$ cat src/rtl/freq_divider_prog_if.sv
// Control and status bundle for the programmable clock-enable divider.
// The master side drives run enable and divisor programming; the slave
// side (the divider) returns the phase counter, strobes and divisor status.
interface freq_divider_prog_if #(
    parameter int WIDTH = 8
);
    logic             start;
    logic [WIDTH-1:0] div_val;
    logic             div_load;
    logic [WIDTH-1:0] count;
    logic             tick;
    logic             clk_div;
    logic [WIDTH-1:0] div_cur;
    logic             pending;

    modport master (
        output start, div_val, div_load,
        input  count, tick, clk_div, div_cur, pending
    );

    modport slave (
        input  start, div_val, div_load,
        output count, tick, clk_div, div_cur, pending
    );
endinterface

$ cat src/rtl/freq_divider_prog.sv
// Runtime-programmable clock-enable divider.
// Produces a one-cycle tick once every D cycles and a registered square wave
// that is high for (D+1)>>1 cycles of each period. A new divisor is parked in
// a shadow register and only takes effect at a period boundary, or at once
// while the divider is stopped, so the outputs never show a truncated period.
// A stored divisor of 0 behaves as 1.
//
// Handshake: div_load is a single-cycle strobe with no back-pressure; div_val
// is captured on every rising edge where div_load=1 and ignored otherwise.
module freq_divider_prog #(
    parameter int WIDTH       = 8,
    parameter int DEFAULT_DIV = 3
) (
    input logic                 clk,
    input logic                 rst_n,
    freq_divider_prog_if.slave  bus
);

    localparam logic [WIDTH-1:0] LP_DEFAULT = WIDTH'(DEFAULT_DIV);
    localparam logic [WIDTH-1:0] LP_ONE     = WIDTH'(1);

    logic [WIDTH-1:0] r_count;
    logic             r_tick;
    logic             r_clk_div;
    logic [WIDTH-1:0] r_div_cur;
    logic [WIDTH-1:0] r_shadow;
    logic             r_pending;

    logic [WIDTH-1:0] w_d;
    logic [WIDTH:0]   w_h;
    logic             w_wrap;
    logic [WIDTH-1:0] w_count_next;
    logic             w_clk_div_next;

    // Effective divisor (0 treated as 1) and high length of the square wave.
    // w_h is one bit wider so D+1 cannot overflow at D = 2^WIDTH-1.
    assign w_d    = (r_div_cur == '0) ? LP_ONE : r_div_cur;
    assign w_h    = ({1'b0, w_d} + (WIDTH+1)'(1)) >> 1;
    assign w_wrap = bus.start && (r_count == (w_d - LP_ONE));

    // Next phase value: cleared when stopped or at the end of a period.
    always_comb begin
        w_count_next   = '0;
        if (bus.start && !w_wrap) begin
            w_count_next = r_count + LP_ONE;
        end
        w_clk_div_next = bus.start && ({1'b0, w_count_next} < w_h);
    end

    // Phase counter, output strobes and glitch-free divisor hand-over.
    always_ff @(posedge clk) begin
        if (!rst_n) begin
            r_count   <= '0;
            r_tick    <= 1'b0;
            r_clk_div <= 1'b0;
            r_div_cur <= LP_DEFAULT;
            r_shadow  <= LP_DEFAULT;
            r_pending <= 1'b0;
        end else begin
            r_count   <= w_count_next;
            r_tick    <= w_wrap;
            r_clk_div <= w_clk_div_next;

            if (!bus.start) begin
                // Stopped: no period is running, so a parked divisor is
                // applied straight away; a fresh load waits one edge.
                if (r_pending) begin
                    r_div_cur <= r_shadow;
                    r_pending <= 1'b0;
                end
                if (bus.div_load) begin
                    r_shadow  <= bus.div_val;
                    r_pending <= 1'b1;
                end
            end else if (w_wrap) begin
                // Period boundary: a load on this very edge beats the shadow.
                if (bus.div_load) begin
                    r_div_cur <= bus.div_val;
                    r_shadow  <= bus.div_val;
                    r_pending <= 1'b0;
                end else if (r_pending) begin
                    r_div_cur <= r_shadow;
                    r_pending <= 1'b0;
                end
            end else if (bus.div_load) begin
                // Mid-period: park the request, last write wins.
                r_shadow  <= bus.div_val;
                r_pending <= 1'b1;
            end
        end
    end

    assign bus.count   = r_count;
    assign bus.tick    = r_tick;
    assign bus.clk_div = r_clk_div;
    assign bus.div_cur = r_div_cur;
    assign bus.pending = r_pending;

endmodule

$ cat src/flat_wrapper.sv
// flat-port wrapper written by rule: the top's interface ports become plain ports
module freq_divider_prog_flat 
#(
    parameter int WIDTH       = 8,
    parameter int DEFAULT_DIV = 3
)
  (clk, rst_n, bus_start, bus_div_val, bus_div_load, bus_count, bus_tick, bus_clk_div, bus_div_cur, bus_pending);
  freq_divider_prog_if #(.WIDTH(WIDTH)) bus_i ();
  input logic clk;
  input logic rst_n;
  input wire logic [$bits(bus_i.start)-1:0] bus_start;
  input wire logic [$bits(bus_i.div_val)-1:0] bus_div_val;
  input wire logic [$bits(bus_i.div_load)-1:0] bus_div_load;
  output wire logic [$bits(bus_i.count)-1:0] bus_count;
  output wire logic [$bits(bus_i.tick)-1:0] bus_tick;
  output wire logic [$bits(bus_i.clk_div)-1:0] bus_clk_div;
  output wire logic [$bits(bus_i.div_cur)-1:0] bus_div_cur;
  output wire logic [$bits(bus_i.pending)-1:0] bus_pending;
  assign bus_i.start = bus_start;
  assign bus_i.div_val = bus_div_val;
  assign bus_i.div_load = bus_div_load;
  assign bus_count = bus_i.count;
  assign bus_tick = bus_i.tick;
  assign bus_clk_div = bus_i.clk_div;
  assign bus_div_cur = bus_i.div_cur;
  assign bus_pending = bus_i.pending;
  freq_divider_prog #(.WIDTH(WIDTH), .DEFAULT_DIV(DEFAULT_DIV)) u_core (.clk(clk), .rst_n(rst_n), .bus(bus_i));
endmodule
$ cat config.mk
export PLATFORM = asap7
export DESIGN_NAME = freq_divider_prog_flat
export DESIGN_NICKNAME = d
export VERILOG_FILES = /design/src/rtl/freq_divider_prog_if.sv /design/src/rtl/freq_divider_prog.sv /design/src/flat_wrapper.sv
export SDC_FILE = /design/constraint.sdc
export NUM_CORES = 1
export LEC_CHECK = 0
export BUFFER_PORTS_ARGS = -buffer_cell BUFx2_ASAP7_75t_R
export CAP_MARGIN = 10
export CORE_ASPECT_RATIO = 0.9
export CORE_MARGIN = 1
export CORE_UTILIZATION = 35
export CORNER = BC
export DETAILED_ROUTE_END_ITERATION = 8
export GPL_TIMING_DRIVEN = 1
export HOLD_SLACK_MARGIN = 6.0
export PLACE_DENSITY_LB_ADDON = 0.12
export SLEW_MARGIN = 10
export SYNTH_ARGS = -nofsm -noshare
export SYNTH_HDL_FRONTEND = slang
export SYNTH_SLANG_ARGS = --single-unit
$ cat constraint.sdc
# times in ps, capacitances in fF
create_clock -name clk -period 360 [get_ports clk]
set_clock_uncertainty 5 [all_clocks]
set_input_delay 72 -clock clk [delete_from_list [all_inputs] [get_ports clk]]
set_output_delay 72 -clock clk [all_outputs]
set_load 3 [all_outputs]
==> impl_results.md, run 1 <==
- Status: complete, no violations
- Critical Path AT: 348 ps
- Worst Path Buf+Inv: 0
- Crit-path max cell delay: about 67 ps
- Util after Layout: 0.3906
- WL final: around 580 um
- Synth Net Count: 257
- Clock sinks: 27
- Gate Count Post-Synth: between 200 and 250
- Synth top cells by count: INVx1, DFFHQNx1, NAND2x1
- CTS Root Cell: BUFx2
- GRT M2 Usage: 0.1328
- Final Net Count: around 280
- Starting Density: 0.3623
- Via count: approximately 2.1k
- H-tree Lvls: 1
- Vias in the first global route: 2032
- CP delay by family, top: simple AND/OR/NAND/NOR gates
- Mean Syn Cell Area: 0.1256 um^2
- Post-DP HPWL: around 450 um
- M4 WL: 30 um
- Die Area: roughly 130 um^2
- CTS tree: built
- Core Area: 84.91 um^2
- Final TNS setup: 0 ps
- Fin. Hold Viols: 0
- Congestion Overflow GR: 0
- Slew headroom: 0.6788
- Fin crit period: roughly 320 ps
- Tightest hold margin: 36.58 ps
- Worst-margin pin slew: between 100 and 150 ps
- P&R area growth vs syn: 7.819%
- Max Root-Sink Buffers: 2
- PortBufs: 30
- Worst Setup End Kind: flop
- CTS Buf Count: 3
- Filler instances: around 470
- Drt initial violations: 54
- Critical-path cell list: AND5x2, AND3x1, XNOR2x2, OR5x1, OA31x2, OA211x2, OAI22x1, AO32x1
- Post-CTS setup buffer count: 0
- Top cells by area, synth: DFFHQNx1, XNOR2x2, NAND2x1, AO21x1, OA211x2
- 1st-pass router iterations: 3
- Pin count of the biggest net entering global routing: 28
- Chip Width: 11.88 um
- Via/cell ratio: 6.416
- Slowest cell on the critical path: DFFHQNx1
- Ys async rst share: 0
- RSZ-0062 raised after global routing: no
- Wire length per cell: between 1.5 and 2 um
- Pwr per Cell Area: about 8300 nW/um^2
- RD Place Congestion: approximately 0.54
- DRC viols: 0
- Setup crit start: u_core.bus.div_cur[4]$_SDFFE_PN0P_
- Post-CTS Resized: 0
- Synthesis Warnings: 1
- GR Util M3: 0.1118
- Synth top area share: 0.2559
- Routed Antenna Nets: 0
- Critical Path Source Type: flop
- CTS clock-pin slew for the worst setup and hold paths: approximately 40 ps
- Diodes inserted: 0
- Total GRT Usage: 0.05656
- Cell total after placement: approximately 320
- Synth area leader: DFFHQNx1
- Hold crit path type: in -> reg
- Max cap viols: 0
- Worst Path Required: 386 ps
- CTS Hold Buffers Added: 0
- Period utilisation layout: 0.8928
- Achievable Freq: 3111 MHz
- Ports: 31
- Lkg Pwr: 21.61 nW
- Main synth FF type: DFFHQNx1
- GRT busiest layer: M2
- WL M2: 255 um
- VDD IR max: between 2 and 3 mV
- CP Max Fanout: 13
- Final setup violation count: 0
- Crit Path Class: reg -> reg
- Final Max Slew Viols: 0
- Fraction of layout cells with a size suffix above 1: 0.3840
- Synth Cell Area: ~31 um^2
- Row cnt: 32
- FF+latch count, synth: 27
- Launch point of the worst reg-to-reg path: u_core.bus.div_cur[4]$_SDFFE_PN0P_
- Synth unique cells: 39
- Min-delay src: bus_div_val[0]
- Clock Latency Late Sink: about 41 ps
- Final Non-Filler Cells: ~330
- Global-route wire length before repair: roughly 950 um
- Pwr Total: 274.1 uW
- Grt M4 use: 0.01804
- Top-count cell post-synth: INVx1
- DR WL M3: ~280 um
- Die Ht: 10.89 um
- Sequential share of the synthesized area: 0.2559
power breakdown:
part           total (mW)  internal, mW  switching (mW)
combinational      0.0875        0.0435          0.0439
sequential          0.130         0.121         0.00953
clock              0.0565        0.0146          0.0419
total               0.274         0.179          0.0954
registers in the layout, indices dropped and copies added (netlist names):
register / cells
u_core.bus.pending: 1
u_core.r_shadow: 8
u_core.bus.div_cur: 8
u_core.bus.clk_div: 1
u_core.bus.tick: 1
u_core.bus.count: 8
worst reg2reg max path: cells and delay by family, from the launching register on:
kind	cells	stage delay (ps)
AO/OA/AOI/OAI	4	99
AND/OR/NAND/NOR	3	109
flip-flops	1	67
XOR/XNOR	1	32
final timing paths:
| check | end | slack [ps] | depth (start not counted) |
|---|---|---|---|
| setup / recovery | u_core.bus.clk_div$_SDFF_PN0_ | 39 | 8 |
| hold / removal | u_core.r_shadow[0]$_SDFFE_PN1P_ | 37 | 3 |
| setup reg to reg | u_core.bus.clk_div$_SDFF_PN0_ | 39 | 8 |
| hold reg to reg | u_core.r_shadow[0]$_SDFFE_PN1P_ | 40 | 3 |
per-stage QoR:
step | instance area (um^2) | setup slack (ps)
4_1_cts | 33.17 | 39.31
6_report | 33.17 | 38.61
2_1_floorplan | 30.76 | 80.65
5_1_grt | 33.17 | 30.49
3_5_place_dp | 32.83 | 43.99
3_3_place_gp | 32.83 | 47.94
layer usage:
metal | part of all wire | vias to the layer above
M6 | 0 | 0
M2 | 0.44 | 1153
M5 | 0.024 | 0
M1 | - | 868
M3 | 0.48 | 60
M4 | 0.052 | 17
M7 | 0 | -
placed cells by master, fill, tap and decap left out:
master and n:
AND2x2 8, AND2x4 1, AND2x6 1, AND3x1 14, AND4x1 4, AND4x2 3, AND5x2 2, AO211x2 1
AO21x1 19, AO31x2 3, AO32x1 4, AOI211x1 3, AOI21x1 2, BUFx2 33, BUFx3 3, DFFHQNx1 27
INVx1 31, INVx2 1, INVx6 1, NAND2x1 23, NOR2x1 3, NOR3x1 3, OA211x2 13, OA21x2 4
OA31x2 2, OAI21x1 7, OAI22x1 1, OR2x2 3, OR3x1 16, OR3x2 2, OR4x1 2, OR5x1 1
XNOR2x1 1, XNOR2x2 17, XOR2x1 1, XOR2x2 3
logic make-up (layout without fill, tap and decap cells):
family                 count (synthesis)  count (layout)  share of synthesized area
AND/OR/NAND/NOR                       86              86                     0.2773
AO/OA/AOI/OAI                         59              59                     0.2322
buffers and inverters                 51              69                     0.1190
flip-flops                            27              27                     0.2559
XOR/XNOR                              22              22                     0.1156
final cells by class:
type	instances	area, um^2	area share
clock buffers	3	0.2187	0.006593
clock inverters	1	0.1166	0.003516
inverters	32	1.414	0.04264
multi-input cells	167	19.23	0.5798
flip-flops and latches	27	7.873	0.2374
well taps	64	1.866	0.05626
repair buffers	33	2.449	0.07385
No activity file was read; power rests on OpenSTA's default activity.
==> inputs of run 2 (changes only) <==
ABC_AREA = 1   (was not set)
==> run 2 against run 1 <==
Compared with the run above:
- via count is 2.5% higher
- clock-buffer cell count stayed put
- setup slack worse by 7.8 ps
- cell count is 11% higher
- largest cell class unchanged
==> impl_results.md, run 2 <==
- Status: complete, no violations
- Final WS setup: slightly above 30 ps
- CTS Root Cell: BUFx2
- FF+latch count, synth: 27
- Final Max Slew Viols: 0
- Worst setup endpoint: u_core.bus.clk_div$_SDFF_PN0_
- Hold crit path type: in -> reg
- Congestion Overflow GR: 0
- Synth unique cells: 30
- Global-route wire length before repair: 981 um
- Main synth FF type: DFFHQNx1
- Chip Width: between 10 and 15 um
- Core Area: around 85 um^2
- P&R area growth vs syn: 13.53%
- CTS tree: built
- Ys async rst share: 0
- Post-DP HPWL: just over 500 um
- Row cnt: 32
- Synth area leader: DFFHQNx1
- Final TNS setup: 0 ps
- Pwr per Cell Area: just under 9000 nW/um^2
- Diodes inserted: 0
- VDD IR max: around 2.6 mV
- Die Ht: approximately 11 um
- Post-CTS Resized: 0
- Multi-input gate area: 19.77 um^2
- Fin. Hold Viols: 0
- Top cells by area, synth: DFFHQNx1, XOR2x2, NOR2x1, OA21x2, INVx1
- Ports: 31
- Worst Setup End Kind: flop
- Pwr Total: a little over 300 uW
- Top-count cell post-synth: INVx1
- WL final: just over 600 um
- Hold path depth: 3
- Filler instances: around 480
- Fin crit period: 329.2 ps
- Worst-margin pin slew: about 76 ps
- Launch point of the worst reg-to-reg path: u_core.bus.div_cur[3]$_SDFFE_PN0P_
- Final Net Count: 312
- Tightest hold margin: between 30 and 40 ps
- RSZ-0062 raised after global routing: no
- Critical Path Source Type: flop
- Setup crit start: u_core.bus.div_cur[3]$_SDFFE_PN0P_
- Final setup violation count: 0
- Synth top area share: 0.2556
- Sequential share of the synthesized area: 0.2556
- Gate Count Post-Synth: between 200 and 300
- Clock Latency Late Sink: approximately 40 ps
- Starting Density: 0.3628
- Crit Path Class: reg -> reg
- Synth Cell Area: 30.81 um^2
- Synth Net Count: 278
- Drt initial violations: 40
- Area occupied by registers: slightly below 8 um^2
- Via count: about 2.2k
- CP Max Fanout: 10
- Period utilisation layout: 0.9143
- Final Non-Filler Cells: ~360
- Most common cell after layout, fill and taps aside: INVx1
- Routed Antenna Nets: 0
- Total GRT Usage: 0.05960
- RR Endpoint: u_core.bus.clk_div$_SDFF_PN0_
- R2R cell count: 16
- Max cap viols: 0
- Cell total after placement: 359
- Post-CTS setup buffer count: 0
- Pin count of the biggest net entering global routing: 19
- Max Root-Sink Buffers: 2
- Achievable Freq: between 3000 and 4000 MHz
- CTS clock-pin slew for the worst setup and hold paths: 39 ps
- Worst Path Required: slightly below 400 ps
- Most frequent cells in the layout: INVx1, BUFx2, DFFHQNx1
- RD Place Congestion: approximately 0.54
- Critical Path AT: 355 ps
- Mean Syn Cell Area: between 0.1 and 0.15 um^2
- PortBufs: 30
- Slew headroom: 0.7640
- Post-route cell area: 34.98 um^2
- Reg2reg setup slack: between 30 and 40 ps
- 1st-pass router iterations: 3
- Die Area: between 100 and 150 um^2
- DRC viols: 0
- Placed Area: between 30 and 40 um^2
- Wire length per cell: 1.680 um
- H-tree Lvls: 1
- Clock sinks: 27
- Util after Layout: 0.4119
- CTS Hold Buffers Added: 0
- CTS Buf Count: 3
- Fraction of layout cells with a size suffix above 1: 0.3813
- Synthesis Warnings: 1
- Lkg Pwr: about 22 nW
- Synth top cells by count: INVx1, DFFHQNx1, NOR2x1
- Via/cell ratio: 5.926
- Worst slack at placement: roughly 33 ps
- Vias in the first global route: between 2k and 2.5k
## run 2: logic make-up (layout without fill, tap and decap cells)
group                      Yosys count  in the layout  synth area share
buffers and inverters               58             91            0.1027
adders and majority gates            1              1          0.004259
DFF                                 27             27            0.2556
and+or+nand+nor                     87             87            0.2825
AOI/OAI and AO/OA                   74             74            0.2560
xor gates and xnor gates            19             19           0.09891
## run 2: routing by layer
layer,GRT usage,wire length [um],part of all wire,vias to the layer above
M4,0.01519,35,0.057,19
M1,-,-,-,915
M2,0.1519,292,0.48,1152
M3,0.1097,266,0.44,65
M7,0,0,0,-
M5,0.01452,15,0.025,0
M6,0,0,0,0
## run 2: power breakdown
group | switching [mW] | internal (mW) | leakage [nW] | total [mW]
logic | 0.0705 | 0.0543 | 17.6 | 0.125
clock network | 0.0404 | 0.0146 | 0.228 | 0.0550
registers | 0.00537 | 0.122 | 4.28 | 0.127
## run 2: worst max-delay path, stage by stage, from the launching register on
cell,delay (ps)
DFFHQNx1,49
NAND2x2,21
NOR2x2,14
AOI21x1,28
NAND2x2,22
NOR2x2,16
INVx4,8
NAND2x1,11
NOR2x1,10
OAI21x1,11
NOR2x1,12
AOI21x1,34
NAND2x1,23
XOR2x2,26
NAND2x1,9
OAI21x1,10
AOI21x1,9
## run 2: worst min path at each step
| stage | endpoint | startpoint | slack [ps] |
|---|---|---|---|
| floorplan | u_core.r_shadow[0]$_SDFFE_PN1P_ | u_core.r_shadow[0]$_SDFFE_PN1P_ | 38 |
| global placement | u_core.r_shadow[0]$_SDFFE_PN1P_ | u_core.r_shadow[0]$_SDFFE_PN1P_ | 40 |
| CTS | u_core.r_shadow[4]$_SDFFE_PN0P_ | bus_div_val[4] | 36 |
| finish | u_core.r_shadow[4]$_SDFFE_PN0P_ | bus_div_val[4] | 38 |
| global route | u_core.r_shadow[4]$_SDFFE_PN0P_ | bus_div_val[4] | 36 |
| detailed placement | u_core.r_shadow[0]$_SDFFE_PN1P_ | u_core.r_shadow[0]$_SDFFE_PN1P_ | 39 |
## run 2: area by class of cell
| type | count | area share |
|---|---|---|
| Sequential cell | 27 | 0.2251 |
| Timing Repair Buffer | 37 | 0.08003 |
| Multi-Input combinational cell | 181 | 0.5652 |
| Clock buffer | 3 | 0.006253 |
| Clock inverter | 1 | 0.003335 |
| Inverter | 50 | 0.06669 |
| Tap cell | 64 | 0.05336 |
